`config.mk`:
```
export PLATFORM = ihp-sg13g2
export DESIGN_NAME = store_rmw_unit
export DESIGN_NICKNAME = d
export VERILOG_FILES = /design/src/rtl/store_rmw_unit.sv
export SDC_FILE = /design/constraint.sdc
export NUM_CORES = 1
export LEC_CHECK = 0
export ABC_AREA = 1
export BUFFER_PORTS_ARGS = -buffer_cell sg13g2_buf_4
export CAP_MARGIN = 30
export CORE_UTILIZATION = 47
export CTS_CLUSTER_DIAMETER = 120
export DETAILED_ROUTE_END_ITERATION = 10
export PLACE_DENSITY = 0.78
export SETUP_SLACK_MARGIN = 0.4
export SYNTH_ARGS = -nofsm -noshare
export SYNTH_HDL_FRONTEND = slang
export SYNTH_SLANG_ARGS = --single-unit
```
`constraint.sdc`:
```
create_clock -name clk -period 1.21 [get_ports clk]
set_clock_uncertainty 0.1 [all_clocks]
set_input_delay 0.0605 -clock clk [delete_from_list [all_inputs] [get_ports clk]]
set_output_delay 0.0605 -clock clk [all_outputs]
set_load 0.05 [all_outputs]
```
`src/rtl/store_rmw_unit.sv`:
```
// store_rmw_unit
//   RV32I store path for a word-wide data memory without byte strobes.
//   SW is written straight through; SB/SH read the aligned word, merge the
//   byte/halfword into its lane, and write the merged word back. Misaligned
//   or illegal requests complete with st_err and never touch memory.
//
// Handshakes:
//   st_valid/st_ready : request accepted on a cycle where both are high;
//                       st_ready is high only in IDLE. The requester holds
//                       the request until it is accepted.
//   mem_re/mem_rvalid : mem_re is a one-cycle pulse; read data arrives on
//                       any later cycle with mem_rvalid (no timeout).
//   mem_we/mem_wack   : mem_we, mem_addr and mem_wdata are held until the
//                       cycle mem_wack is seen, including the first WR cycle.
//
// Ports:
//   clk, rst              clock, synchronous active-high reset
//   st_valid, st_ready    request handshake
//   funct, addr, st_data  store funct3, byte address, rs2 value
//   st_done, st_err       one-cycle completion pulse and error flag
//   mem_addr              word-aligned memory address
//   mem_re, mem_rdata, mem_rvalid   read channel
//   mem_we, mem_wdata, mem_wack     write channel
//   dbg_state             current FSM state for observation
module store_rmw_unit #(
    parameter int ADDR_W = 32
) (
    input  logic              clk,
    input  logic              rst,
    input  logic              st_valid,
    output logic              st_ready,
    input  logic [2:0]        funct,
    input  logic [ADDR_W-1:0] addr,
    input  logic [31:0]       st_data,
    output logic              st_done,
    output logic              st_err,
    output logic [ADDR_W-1:0] mem_addr,
    output logic              mem_re,
    input  logic [31:0]       mem_rdata,
    input  logic              mem_rvalid,
    output logic              mem_we,
    output logic [31:0]       mem_wdata,
    input  logic              mem_wack,
    output logic [2:0]        dbg_state
);

    localparam logic [2:0] F_SB = 3'b000;
    localparam logic [2:0] F_SH = 3'b001;
    localparam logic [2:0] F_SW = 3'b010;

    typedef enum logic [2:0] {
        S_IDLE    = 3'd0,
        S_RD      = 3'd1,
        S_RD_WAIT = 3'd2,
        S_WR      = 3'd3,
        S_DONE    = 3'd4,
        S_ERR     = 3'd5
    } state_t;

    state_t            state_q, state_d;
    logic [2:0]        funct_q, funct_d;
    logic [1:0]        lane_q, lane_d;
    logic [15:0]       data_q, data_d;   // only the low halfword can be merged
    logic [ADDR_W-1:0] mem_addr_q, mem_addr_d;
    logic [31:0]       mem_wdata_q, mem_wdata_d;

    logic              legal;
    logic [31:0]       merged;

    // Alignment/funct legality of the incoming request.
    always_comb begin
        legal = 1'b0;
        case (funct)
            F_SB:    legal = 1'b1;
            F_SH:    legal = ~addr[0];
            F_SW:    legal = (addr[1:0] == 2'b00);
            default: legal = 1'b0;
        endcase
    end

    // Lane merge of the registered store data into the word just read.
    always_comb begin
        merged = mem_rdata;
        if (funct_q == F_SB) begin
            case (lane_q)
                2'd0:    merged[7:0]   = data_q[7:0];
                2'd1:    merged[15:8]  = data_q[7:0];
                2'd2:    merged[23:16] = data_q[7:0];
                default: merged[31:24] = data_q[7:0];
            endcase
        end else if (lane_q[1]) begin
            merged[31:16] = data_q;
        end else begin
            merged[15:0] = data_q;
        end
    end

    always_comb begin
        state_d     = state_q;
        funct_d     = funct_q;
        lane_d      = lane_q;
        data_d      = data_q;
        mem_addr_d  = mem_addr_q;
        mem_wdata_d = mem_wdata_q;
        case (state_q)
            S_IDLE: begin
                if (st_valid) begin
                    funct_d = funct;
                    lane_d  = addr[1:0];
                    data_d  = st_data[15:0];
                    if (!legal) begin
                        // Illegal requests leave the memory-side registers alone.
                        state_d = S_ERR;
                    end else begin
                        mem_addr_d = {addr[ADDR_W-1:2], 2'b00};
                        if (funct == F_SW) begin
                            mem_wdata_d = st_data;
                            state_d     = S_WR;
                        end else begin
                            state_d = S_RD;
                        end
                    end
                end
            end
            S_RD:      state_d = S_RD_WAIT;
            S_RD_WAIT: begin
                if (mem_rvalid) begin
                    mem_wdata_d = merged;
                    state_d     = S_WR;
                end
            end
            S_WR:      if (mem_wack) state_d = S_DONE;
            S_DONE:    state_d = S_IDLE;
            S_ERR:     state_d = S_IDLE;
            default:   state_d = S_IDLE;
        endcase
    end

    always_ff @(posedge clk) begin
        if (rst) begin
            state_q     <= S_IDLE;
            funct_q     <= 3'b000;
            lane_q      <= 2'b00;
            data_q      <= 16'h0000;
            mem_addr_q  <= '0;
            mem_wdata_q <= 32'h0000_0000;
        end else begin
            state_q     <= state_d;
            funct_q     <= funct_d;
            lane_q      <= lane_d;
            data_q      <= data_d;
            mem_addr_q  <= mem_addr_d;
            mem_wdata_q <= mem_wdata_d;
        end
    end

    assign st_ready  = (state_q == S_IDLE);
    assign st_done   = (state_q == S_DONE) || (state_q == S_ERR);
    assign st_err    = (state_q == S_ERR);
    assign mem_re    = (state_q == S_RD);
    assign mem_we    = (state_q == S_WR);
    assign mem_addr  = mem_addr_q;
    assign mem_wdata = mem_wdata_q;
    assign dbg_state = state_q;

endmodule

```
* After elaboration in Yosys (flattened, before gate mapping)
Index checks and enable logic that the tools add are counted.
** Storage, ports and cells
- Register bits after elaboration :: 86
- Input port bits :: 104
- Output and inout port bits :: 72
- Word-level logic and storage cells :: 52
** Operators by class
- Equality and inequality tests :: 14
- Mux-type cells :: 19
- Bitwise logic cells :: 1
- Reduce and logical (&&, ||, !) cells :: 12
** Operator list (count)
- two-way mux 32 bit :: 5
- one-hot mux 32 bit (2 select lines) :: 1
- two-way mux 16 bit :: 2
- two-way mux 8 bit :: 4
- two-way mux 3 bit :: 4
- one-hot mux 3 bit (4 select lines) :: 1
- equality test 3 x 2 -> 1 bit, second input constant :: 3
- zero test 3 bit :: 3
- equality test 3 x 1 -> 1 bit, second input constant :: 2
- equality test 3 bit, second input constant :: 2
- != test 2 x 1 -> 1 bit, second input constant :: 3
- AND reduction 3 bit :: 2
- AND reduction 5 bit :: 1
- zero test 2 bit :: 2
- != test 2 bit, second input constant :: 2
- one-hot mux 1 bit (3 select lines) :: 1
- OR reduction 3 bit :: 1
- equality test 2 x 1 -> 1 bit, second input constant :: 1
- equality test 2 bit, second input constant :: 1
- two-way mux 2 bit :: 1
- AND reduction 2 bit :: 1
- nonzero test 2 bit :: 1
- logical OR 1 bit :: 1
- NOT 1 bit :: 1

* Depth between registers and ports, before layout
Gate-level depths: netlist of run 1.
- Depth in word-level cells :: 6
- Gate-level depth with buffers :: 12

* Worst setup path after synthesis of run 1
Ideal clock, no wire load.
- Kind :: reg-to-reg
- From :: register state_q[1] (netlist: dbg_state[1])
- To :: register state_q[1] (netlist: dbg_state[1])
- Library setup time :: 122 ps
- Data arrival time :: 1492 ps
- Setup slack :: -505 ps
- Stages on the path, launching flop included :: 9
- Buffers on the path :: 1
- Period minus slack after synthesis :: 1715 ps
- Cells stage by stage :: dfrbpq_1 buf_8 inv_1 nor3_1 nand2b_1 nor2b_1 inv_1 nand2_1 a21oi_1
** Between the ends
- Longest elaborated chain between the ends :: 3
- Elaborated cells between the ends (all ways) :: 9
- Those cells by class :: 6 x eq/ne; 1 x mux; 2 x reduce/logical
** Ends and longest elaborated chain
- start, declared :: RTL line 60 : state_t state_q, state_d;
- start signal, assigned :: RTL line 148 : state_q <= state_d;
- equality test 3 x 2 -> 1 bit (*)
- via mem_we :: RTL line 41 : output logic mem_we,
- != test 2 x 1 -> 1 bit (no source line)
- AND reduction 3 bit (no source line)
The timed path passes the listed nets; every way through them passes the cells marked *.
A chain may end at the register's enable or synchronous reset.

* Worst setup path in the final report of run 1
- From :: register state_q[2] (netlist: dbg_state[2])
- To :: register mem_wdata_q[7] (netlist: mem_wdata[7])
** Between the ends
- Longest elaborated chain between the ends :: 3
- Elaborated cells between the ends (all ways) :: 9
- Those cells by class :: 5 x eq/ne; 1 x mux; 3 x reduce/logical
** Ends and longest elaborated chain
- equality test 3 x 2 -> 1 bit / zero test 3 bit (equally long branches) :: RTL line 105 : case (state_q)
- != test 2 bit (no source line) (tied with other cells)
- AND reduction 5 bit (no source line)
- end signal, assigned :: RTL line 153 : mem_wdata_q <= mem_wdata_d;
- end, declared :: RTL line 65 : logic [31:0] mem_wdata_q, mem_wdata_d;
Several ways; a longest one is shown, not always the timed one.

==> results of run 1 <==
## worst max-delay path by stage
stage                 start             to  slack (ns)
2_1_floorplan  dbg_state[1]   mem_addr[10]       -0.29
3_3_place_gp       funct[2]  mem_wdata[13]       0.008
3_5_place_dp   dbg_state[2]  mem_wdata[13]       -0.06
4_1_cts        dbg_state[2]   mem_wdata[7]      -0.004
5_1_grt        dbg_state[2]   mem_wdata[7]       -0.23
6_report       dbg_state[2]   mem_wdata[7]       -0.20
## metrics by stage
stage / cells / util, % / setup slack, ns / hold WS (ns)
after floorplan: 714 / - / -0.294 / 0.0132
after global placement: 929 / 68.1 / 0.00798 / 0.104
after detailed placement: 929 / 68.1 / -0.0596 / 0.107
after CTS: 1077 / 90.7 / -0.00357 / 0.000415
after global routing: 1137 / 94.8 / -0.234 / 0.0344
final: 1137 / 94.8 / -0.196 / 0.0530
## critical path, cell delays in order, from the launching register on
cell and delay, ns:
dfrbpq_2 0.21, nor3_2 0.17, nand3_1 0.21, nand2_2 0.08, buf_8 0.10, inv_16 0.03
buf_16 0.08, buf_1 0.11, o21ai_1 0.14, nor2_1 0.06
## state kept, by name, indices dropped and copies added (netlist names)
signal / flops
data_q: 16
dbg_state: 3
funct_q: 3
lane_q: 2
mem_addr: 30
mem_wdata: 32
## power by group through the flow
| stage | Clock (W) | Combinational (W) | Sequential, W |
|---|---|---|---|
| floorplan | 0 | 0.00264 | 0.00553 |
| global placement | 0 | 0.00455 | 0.00502 |
| detailed placement | 0 | 0.00468 | 0.00504 |
| CTS | 0.00183 | 0.00659 | 0.00513 |
| global route | 0.00202 | 0.00821 | 0.00522 |
| finish | 0.00192 | 0.00783 | 0.00520 |
## area by class of cell
| type | count | area (um^2) | share of cell area [%] |
|---|---|---|---|
| clock inverters | 10 | 54.4 | 0.321 |
| flip-flops and latches | 86 | 4330 | 25.5 |
| repair buffers | 438 | 7220 | 42.5 |
| multi-input cells | 425 | 3850 | 22.7 |
| tie cells | 88 | 639 | 3.76 |
| clock buffers | 17 | 392 | 2.31 |
| inverters | 73 | 490 | 2.89 |
## kinds of logic after synthesis
| logic type | share of synthesized area (%) |
|---|---|
| AND/OR/NAND/NOR | 24.5 |
| other | 0.167 |
| flip-flops | 48.5 |
| buffers and inverters | 10.4 |
| AO/OA/AOI/OAI | 16.3 |
## metal layers
layer	vias to the layer above	GRT usage, %	routed length, um	part of all wire (%)
Metal1	3021	-	-	-
Metal2	3422	40.1	19100	48
Metal5	-	0	57	0.14
Metal4	16	1.63	6200	16
Metal3	804	19.1	14100	36
## what timing repair did
action                                  CTS  global route
hold buffers                            101             0
hold endpoints to repair                 86             0
resized for setup                       277            35
endpoints found under the setup margin  156           156
gates cloned                              0             0
pin swaps                                17            26
setup buffers                            20            60
## cell usage in the layout (no fill, tap or decap), types with 2 or more instances in the layout
| cell type | count |
|---|---|
| inv_1 | 72 |
| buf_1 | 97 |
| dlygate4sd3_1 | 101 |
| buf_8 | 111 |
| nor2_2 | 16 |
| buf_4 | 108 |
| a21oi_1 | 42 |
| dfrbpq_2 | 66 |
| nand3_1 | 44 |
| tiehi | 86 |
| tielo | 2 |
| nand2_2 | 19 |
| nor3_1 | 6 |
| nor2_1 | 76 |
| nand2b_1 | 18 |
| nor3_2 | 11 |
| nand2_1 | 74 |
| buf_16 | 20 |
| nor2b_1 | 4 |
| inv_4 | 2 |
| a21oi_2 | 21 |
| o21ai_1 | 92 |
| dfrbpq_1 | 20 |
| buf_2 | 18 |
| inv_16 | 2 |
| inv_2 | 6 |
==> flow_summary.toml, run 1 <==
[grt]
grt_use_total_pct = 14.6
grt_start_max_net_pins = 17
grt_pass1_vias = 6285
grt_pass1_wl_um = 47300
antenna_found_initial = 0
grt.overflow.total = 0

[worst_hold_path]
min_from = "rst"
hold_class = "input port to register"
min_to = "mem_addr[7]"
hold_depth = 5

[floorplan]
dieArea_um2 = 29200
initial_core_util_pct = 48.5
ios = 176
rows = 35
fp.dieW_um = 171
die-height_um = 171
n_tap_cell = 0
core_area_um2 = 17900

[final_layout]
drive_above_1_share_pct = 35.4
nNetsFinal = 1233
fillers = 322
design_area_um2 = 17000
area_delta_synth_final_pct = 95.5
diodes = 0

[clocking]
cts_buffer_depth = 2
cts_tree = "built"
clk_latency_ns = 0.34
clk_pin_slew_worst_paths_ns = 0.04
numCtsBuffers = 17
clockRootBuffer = "buf_4"
htree_levels = 4
clock_sinks = 86

[power]
pwr-share-comb_pct = 52.4
clockPowerShare_pct = 12.9
power_leakage_nw = 315
switching_share_pct = 35.9
p_int_w = 0.00958
vdd_drop_max_uv = 46200
p_total_w = 0.0149
powerDensity_nw_per_um2 = 881
net-switching-power_w = 0.00537
seqPwrFrac_pct = 34.8

[worst_setup_path]
r2r.worst_path.cells = 9
critPathLaunchType = "register"
required_ns = 1.33
cp_max_fo = 7
reg2reg_from = "dbg_state[2]"
critPathArrivalTime_ns = 1.53
rrSetupSlack_ns = -0.20
crit_type = "register to register"
rr_endpoint = "mem_wdata[7]"
critPathCaptureType = "register"

[yosys]
ys_ff_latch = 86
ys.flop_type = "dfrbpq_1"
seq_area_frac_synth_pct = 48.5
netlist.top_cell.by_area = "dfrbpq_1"
synth_area_leaders = "dfrbpq_1, o21ai_1, nor2_1"
yosys.cell_types.count = 22
synth_area_um2 = 8680
synth_common_cells = "o21ai_1, nor2_1, nand2_1"
yosysTopAreaCellShare_pct = 48.5
yosys.cell_count.top_type = "o21ai_1"
avgSynthCellArea_um2 = 13.8
netlist_instances = 628
yosys_warnings = 1

[timing]
maxSlewHeadroom_pct = 90.8
setup_violations = 71
setup-tns-final_ns = -5.38
finalCritPeriodShare_pct = 116
max_freq_ghz = 0.711
timing.final.hold_violations = 0
rsz0062_at_grt = "yes"
fanout_violations = 1
fin_ws_ns = -0.196
tightest_slew_ns = 0.231
maxSlewViolCount = 0
period_needed_ns = 1.41

[job]
maxCapViolCount = 0

[placed_design]
dpl_cell_area_um2 = 12200
place.gp.congestion = 0.604
hpwl_um = 17900
port_buffers = 173

[detailed_routing]
vias = 7263
drc = 0
ant_nets = 0
viasPerCell = 6.39
first_pass_iters = 5
wl_per_cell_um = 34.7
first_iter_violations = 989
routed_wl_um = 39400

[outcome]
violations = "fanout limit, setup timing"
status = "finished with violations"
No activity file was read; power rests on OpenSTA's default activity.
==> inputs of run 2 (changes only) <==
--- a/config.mk
+++ b/config.mk
@@ -8,10 +8,10 @@
 export ABC_AREA = 1
 export BUFFER_PORTS_ARGS = -buffer_cell sg13g2_buf_4
 export CAP_MARGIN = 30
-export CORE_UTILIZATION = 47
+export CORE_UTILIZATION = 52
 export CTS_CLUSTER_DIAMETER = 120
 export DETAILED_ROUTE_END_ITERATION = 10
-export PLACE_DENSITY = 0.78
+export PLACE_DENSITY = 0.82
 export SETUP_SLACK_MARGIN = 0.4
 export SYNTH_ARGS = -nofsm -noshare
 export SYNTH_HDL_FRONTEND = slang
==> constraint.sdc (replaced) <==
create_clock -name clk -period 1.4 [get_ports clk]
set_clock_uncertainty 0.1 [all_clocks]
set_input_delay 0.07 -clock clk [delete_from_list [all_inputs] [get_ports clk]]
set_output_delay 0.07 -clock clk [all_outputs]
set_load 0.05 [all_outputs]
==> flow_summary.toml, run 2 (synthesis gave the netlist of run 1 again) <==
[outcome]
status = "finished with violations"
violations = "fanout limit, setup timing"

[detailed_routing]
routed_wl_um = 41000
first_pass_iters = 5
viasPerCell = 6.87
wl_per_cell_um = 37.9
vias = 7431
ant_nets = 0
drc = 0
first_iter_violations = 1068

[grt]
grt_use_total_pct = 15.7
grt_start_max_net_pins = 17
grt.overflow.total = 0
grt_pass1_vias = 6076
grt_pass1_wl_um = 46700
antenna_found_initial = 0

[worst_setup_path]
cp_top_family = "simple AND/OR/NAND/NOR gates"
cp_num_buf_inv = 5
required_ns = 1.49
path_depth = 11
path_cells = "nor2_2, buf_1, nand2_2, nor2_2, nand2_2, buf_8, inv_16, buf_16, buf_16, o21ai_1, nor2_1"
cp_max_fo = 8
critPathLaunchType = "register"
cp_slowest_cell = "dfrbpq_2"
crit_type = "register to register"
critPathCaptureType = "register"
critPathArrivalTime_ns = 1.59
max_stage_delay_ns = 0.21
r2r.worst_path.cells = 11

[timing]
holdWs_ns = 0.00255
maxSlewHeadroom_pct = 89.2
setup_violations = 11
fanout_violations = 1
setup-tns-final_ns = -0.395
finalCritPeriodShare_pct = 107
tightest_slew_ns = 0.270
fin_ws_ns = -0.0953
timing.final.hold_violations = 0
rsz0062_at_grt = "yes"
period_needed_ns = 1.50
max_freq_ghz = 0.669
maxSlewViolCount = 0

[power]
powerDensity_nw_per_um2 = 820
vdd_drop_max_uv = 11800
power_leakage_nw = 264

[final_layout]
largest_register_ffs = 32
final_common_cell = "buf_4"
fillers = 183
nNetsFinal = 1173
drive_above_1_share_pct = 30.7
area_delta_synth_final_pct = 79.4
diodes = 0
postLayoutCoreUtil_pct = 97.1
final_cell_mix = "buf_4, dlygate4sd3_1, o21ai_1"

[worst_hold_path]
hold_depth = 6
hold_class = "input port to register"

[floorplan]
fp.dieW_um = 164
rows = 33
dieArea_um2 = 27000
initial_core_util_pct = 54.1
core_area_um2 = 16000
n_tap_cell = 0
die-height_um = 164
ios = 176

[clocking]
cts_tree = "built"
htree_levels = 4
cts_buffer_depth = 2
clockRootBuffer = "buf_4"
numCtsBuffers = 17
clock_sinks = 86
clk_latency_ns = 0.34
clk_pin_slew_worst_paths_ns = 0.04

[job]
maxCapViolCount = 0

[placed_design]
hpwl_um = 17400
place.gp.congestion = 0.557
port_buffers = 173
-- run 2: cell types whose count changed in the layout (fill, tap and decap cells not counted), moves of 4 or more --
| cell | before | now |
|---|---|---|
| buf_2 | 18 | 23 |
| dfrbpq_1 | 20 | 83 |
| buf_1 | 97 | 46 |
| a21oi_2 | 21 | 7 |
| a21oi_1 | 42 | 56 |
| dfrbpq_2 | 66 | 3 |
| buf_8 | 111 | 50 |
| inv_1 | 72 | 76 |
| buf_16 | 20 | 14 |
| nand2_1 | 74 | 67 |
| buf_4 | 108 | 171 |
| dlygate4sd3_1 | 101 | 96 |
| nand2_2 | 19 | 26 |
-- run 2: metrics by stage --
step	instances	power (W)	instance area, um^2	setup slack (ns)
CTS	1068	0.0110	14900	0.201
global route	1082	0.0131	15600	-0.148
global placement	906	0.00794	11900	0.0748
floorplan	714	0.00706	9410	-0.104
detailed placement	906	0.00806	11900	-0.00331
finish	1082	0.0128	15600	-0.0953
-- run 2: what timing repair did --
action                     4_1_cts  5_1_grt
hold buffers                    96        0
setup endpoints to repair       92       93
setup buffers                   34       14
pin swaps                       28       38
gates resized for setup        109       81
hold endpoints to repair        86        0
-- run 2: path summary, 6_finish.rpt --
kind	from	end	slack, ns
worst max-delay path	dbg_state[2]	mem_wdata[11]	-0.1
worst min-delay path	mem_rdata[21]	mem_wdata[21]	0.003
worst max register to register	dbg_state[2]	mem_wdata[11]	-0.1
worst min register to register	mem_addr[31]	mem_addr[31]	0.21
-- run 2: worst reg2reg max path: cells and delay by family, from the launching register on --
kind | cells | stage delay [ns]
buffers and inverters | 5 | 0.43
and+or+nand+nor | 5 | 0.52
AOI/OAI and AO/OA | 1 | 0.09
DFF | 1 | 0.21
-- run 2: final cells by class --
cell class	instances	area, um^2	share of cell area [%]
sequential	86	4220	27.1
clock inverter	10	54.4	0.349
inverter	73	452	2.90
clock buffer	22	428	2.75
timing repair buffer	378	5980	38.4
tie	88	639	4.10
multi-input combinational	425	3810	24.5
-- run 2: routing by layer --
| metal | up-vias | wire (um) | GRT usage [%] |
|---|---|---|---|
| Metal1 | 2905 | - | - |
| Metal2 | 3484 | 17600 | 44.1 |
| Metal3 | 984 | 14400 | 19.9 |
| Metal4 | 58 | 8800 | 1.58 |
| Metal5 | - | 218 | 0 |
-- run 2: report_power, final --
group          switching (W)  internal (W)  total [W]
logic                0.00367       0.00295    0.00662
clock network       0.000805      0.000926    0.00173
registers           0.000329       0.00409    0.00442
total                0.00481       0.00797     0.0128
==> inputs of run 3 (changes only) <==
--- a/config.mk
+++ b/config.mk
@@ -5,7 +5,6 @@
 export SDC_FILE = /design/constraint.sdc
 export NUM_CORES = 1
 export LEC_CHECK = 0
-export ABC_AREA = 1
 export BUFFER_PORTS_ARGS = -buffer_cell sg13g2_buf_4
 export CAP_MARGIN = 30
 export CORE_UTILIZATION = 52
==> flow_summary.toml, run 3 <==
[outcome]
error_line = "[ERROR DPL-0038] Utilization greater than 100%, impossible to legalize"
lastStage = "global routing (5_1_grt)"
status = "did not finish"

[clocking]
numCtsBuffers = 17
clock_sinks = 86
cts_buffer_depth = 2
clockRootBuffer = "buf_4"
htree_levels = 4

[grt]
grt_start_max_net_pins = 17

[placed_design]
place.gp.congestion = 0.557
port_buffers = 173
hpwl_um = 18000
dpl_cell_area_um2 = 11800
place_ws_ns = 0.0865

[yosys]
netlist.top_cell.by_area = "dfrbpq_1"
ys_ff_latch = 86
synth_area_um2 = 8580
yosys.cell_count.top_type = "a21oi_1"
netlist_instances = 555
avgSynthCellArea_um2 = 15.5
yosys.cell_types.count = 31
synth_area_leaders = "dfrbpq_1, a21oi_1, nand2_1"
ys.flop_type = "dfrbpq_1"
yosysTopAreaCellShare_pct = 49.1
seq_area_frac_synth_pct = 49.1
yosys_warnings = 1
synth_common_cells = "a21oi_1, nand2_1, dfrbpq_1"

[floorplan]
initial_core_util_pct = 53.6
rows = 33
ios = 176
fp.dieW_um = 163
die-height_um = 163

[timing]
grt-worst-endpoint = "mem_wdata[26]$_SDFFE_PP0P_/D"
endpoint_type = "register input"
==> run 3: kinds of logic after synthesis <==
| kind of cell | count (synthesis) | synth area share [%] |
|---|---|---|
| buffers and inverters | 76 | 8.36 |
| and+or+nand+nor | 200 | 20.1 |
| other | 2 | 0.169 |
| DFF | 86 | 49.1 |
| AOI/OAI and AO/OA | 174 | 18.7 |
| muxes | 17 | 3.60 |
==> run 3: metrics by stage <==
| stage | util (%) | cells |
|---|---|---|
| 2_1_floorplan | - | 641 |
| 3_3_place_gp | 73.9 | 833 |
| 3_5_place_dp | 73.9 | 833 |
| 4_1_cts | 94.1 | 1012 |
==> run 3: timing repair <==
| action | CTS |
|---|---|
| gates cloned | 0 |
| hold endpoints to repair | 86 |
| endpoints found under the setup margin | 90 |
| pin swaps | 31 |
| gates resized for setup | 137 |
| hold buffers | 103 |
| setup buffers | 45 |
==> inputs of run 4 (changes only) <==
--- a/config.mk
+++ b/config.mk
@@ -7,11 +7,9 @@
 export LEC_CHECK = 0
 export BUFFER_PORTS_ARGS = -buffer_cell sg13g2_buf_4
 export CAP_MARGIN = 30
-export CORE_UTILIZATION = 52
-export CTS_CLUSTER_DIAMETER = 120
+export CORE_UTILIZATION = 40
 export DETAILED_ROUTE_END_ITERATION = 10
-export PLACE_DENSITY = 0.82
-export SETUP_SLACK_MARGIN = 0.4
+export PLACE_DENSITY_LB_ADDON = 0.15
 export SYNTH_ARGS = -nofsm -noshare
 export SYNTH_HDL_FRONTEND = slang
 export SYNTH_SLANG_ARGS = --single-unit
==> flow_summary.toml, run 4 <==
[grt]
antenna_found_initial = 0
grt_pass1_wl_um = 37900
grt_start_max_net_pins = 17
grt_use_total_pct = 10.0
grt.overflow.total = 0
grt_pass1_vias = 5432

[clocking]
clk_pin_slew_worst_paths_ns = 0.03
clk_latency_ns = 0.29
post-cts-setup-buffer-count = 0
numCtsBuffers = 17
cts_buffer_depth = 2
clockRootBuffer = "buf_8"
clock_sinks = 86
cts_tree = "built"
htree_levels = 4

[yosys]
synth_area_um2 = 8580
synth_common_cells = "a21oi_1, nand2_1, dfrbpq_1"
seq_area_frac_synth_pct = 49.1
yosys_warnings = 1
yosys.cell_types.count = 31
yosysTopAreaCellShare_pct = 49.1
netlist_instances = 555
ys_ff_latch = 86
yosys.cell_count.top_type = "a21oi_1"
netlist.top_cell.by_area = "dfrbpq_1"
synth_area_leaders = "dfrbpq_1, a21oi_1, nand2_1"
ys.flop_type = "dfrbpq_1"
avgSynthCellArea_um2 = 15.5

[detailed_routing]
viasPerCell = 5.58
drc = 0
metal2Wirelength_um = 13200
routed_wl_um = 24500
ant_nets = 0
wl_metal4_um = 1530
first_pass_iters = 5
dr_wl_metal3_um = 9770
first_iter_violations = 338
wl_per_cell_um = 25.5
vias = 5355

[floorplan]
ios = 176
initial_core_util_pct = 40.9
n_tap_cell = 0
die-height_um = 181
dieArea_um2 = 32900
core_area_um2 = 21000
fp.dieW_um = 181
rows = 38

[power]
pwr-share-comb_pct = 16.8
switching_share_pct = 20.8
vdd_drop_max_uv = 5910
power_leakage_nw = 565
powerDensity_nw_per_um2 = 519
p_int_w = 0.00582
clockPowerShare_pct = 34.5
net-switching-power_w = 0.00153
seqPwrFrac_pct = 48.7

[timing]
period_needed_ns = 1.35
finalCritPeriodShare_pct = 96.7
holdWs_ns = 0.0256
maxSlewHeadroom_pct = 89.2
max_freq_ghz = 0.739
tightest_slew_ns = 0.272
fin_ws_ns = 0.0469
timing.final.hold_violations = 0
maxSlewViolCount = 0
fanout_violations = 1
setup_violations = 0

[placed_design]
hpwl_um = 18400
place_ws_ns = 0.0909
place.gp.congestion = 0.559
port_buffers = 173

[worst_setup_path]
cp_top_family = "buffers and inverters"
path_cells = "dlygate4sd3_1, buf_4, nor2b_2, buf_1, buf_1, nand4_1, a21oi_1, o21ai_1, o21ai_1"
crit_type = "input port to register"
cp_num_buf_inv = 4
cp_slowest_cell = "dlygate4sd3_1"
cp_max_fo = 8
critPathArrivalTime_ns = 1.42
critPathLaunchType = "input port"
max_stage_delay_ns = 0.37
critPathCaptureType = "register"
required_ns = 1.46

[job]
maxCapViolCount = 0

[final_layout]
diodes = 0
multi_input_area_um2 = 3650
area_delta_synth_final_pct = 65.1
nNetsFinal = 1055
fillers = 956
drive_above_1_share_pct = 22.3
register_area_um2 = 4210
largest_register_ffs = 32
final_common_cell = "buf_4"
final_cell_mix = "buf_4, a21oi_1, nand2_1"

[outcome]
status = "finished with violations"
violations = "fanout limit"

[worst_hold_path]
hold_class = "input port to register"
[run 4: cell counts after synthesis]
No cell type changed its count.
[run 4: kinds of logic (layout without fill, tap and decap cells)]
| logic type | after synthesis | in the layout | synth area share (%) |
|---|---|---|---|
| AOI/OAI and AO/OA | 174 | 174 | 18.7 |
| buffers and inverters | 76 | 394 | 8.36 |
| DFF | 86 | 86 | 49.1 |
| muxes | 17 | 17 | 3.60 |
| other | 2 | 88 | 0.169 |
| and+or+nand+nor | 200 | 200 | 20.1 |
[run 4: timing repair]
| action | 4_1_cts | 5_1_grt |
|---|---|---|
| hold endpoints to repair | 86 | 0 |
| setup endpoints to repair | 0 | 29 |
| hold buffers | 102 | 0 |
| gates resized for setup | 0 | 11 |
[run 4: path summary, 6_finish.rpt]
kind | from | to | slack, ns | cells after the start
setup / recovery | funct[1] | mem_wdata[2] | 0.05 | 9
hold / removal | mem_rvalid | dbg_state[0] | 0.03 | 4
setup reg to reg | dbg_state[2] | mem_addr[3] | 0.07 | 6
hold reg to reg | mem_addr[10] | mem_addr[10] | 0.20 | 2
[run 4: final cells by class]
type / instances / area share, %
Timing Repair Buffer: 344 / 33.4
Clock inverter: 10 / 0.384
Inverter: 23 / 0.897
Clock buffer: 17 / 5.29
Tie cell: 88 / 4.51
Sequential cell: 86 / 29.8
Multi-Input combinational cell: 391 / 25.8
[run 4: metrics by stage]
step	total power, W	cells	TNS [ns]	cell area (um^2)	utilization (%)
2_1_floorplan	0.00422	641	0	9200	-
3_3_place_gp	0.00462	830	0	11700	55.7
3_5_place_dp	0.00464	830	0	11700	55.7
4_1_cts	0.00737	959	0	14100	67.4
5_1_grt	0.00760	959	-0.00224	14200	67.6
6_report	0.00735	959	0	14200	67.6
[run 4: routing by layer]
| metal | vias up | part of all wire (%) | global-route usage [%] |
|---|---|---|---|
| Metal5 | - | 0.065 | 0 |
| Metal4 | 4 | 6.3 | 0.998 |
| Metal3 | 234 | 40 | 13.8 |
| Metal2 | 2416 | 54 | 27.2 |
| Metal1 | 2701 | - | - |
[run 4: worst reg2reg max path: cells and delay by family (launching register included)]
kind | cells | stage delay [ns]
simple gates | 4 | 0.59
compound gates | 1 | 0.11
buf+inv | 1 | 0.18
flops | 1 | 0.21
[run 4: power groups by stage]
stage	clock network, W	logic (W)	registers (W)
3_3_place_gp	0	0.00101	0.00361
6_report	0.00253	0.00124	0.00358
4_1_cts	0.00258	0.00121	0.00358
2_1_floorplan	0	0.000509	0.00372
3_5_place_dp	0	0.00103	0.00361
5_1_grt	0.00268	0.00133	0.00359
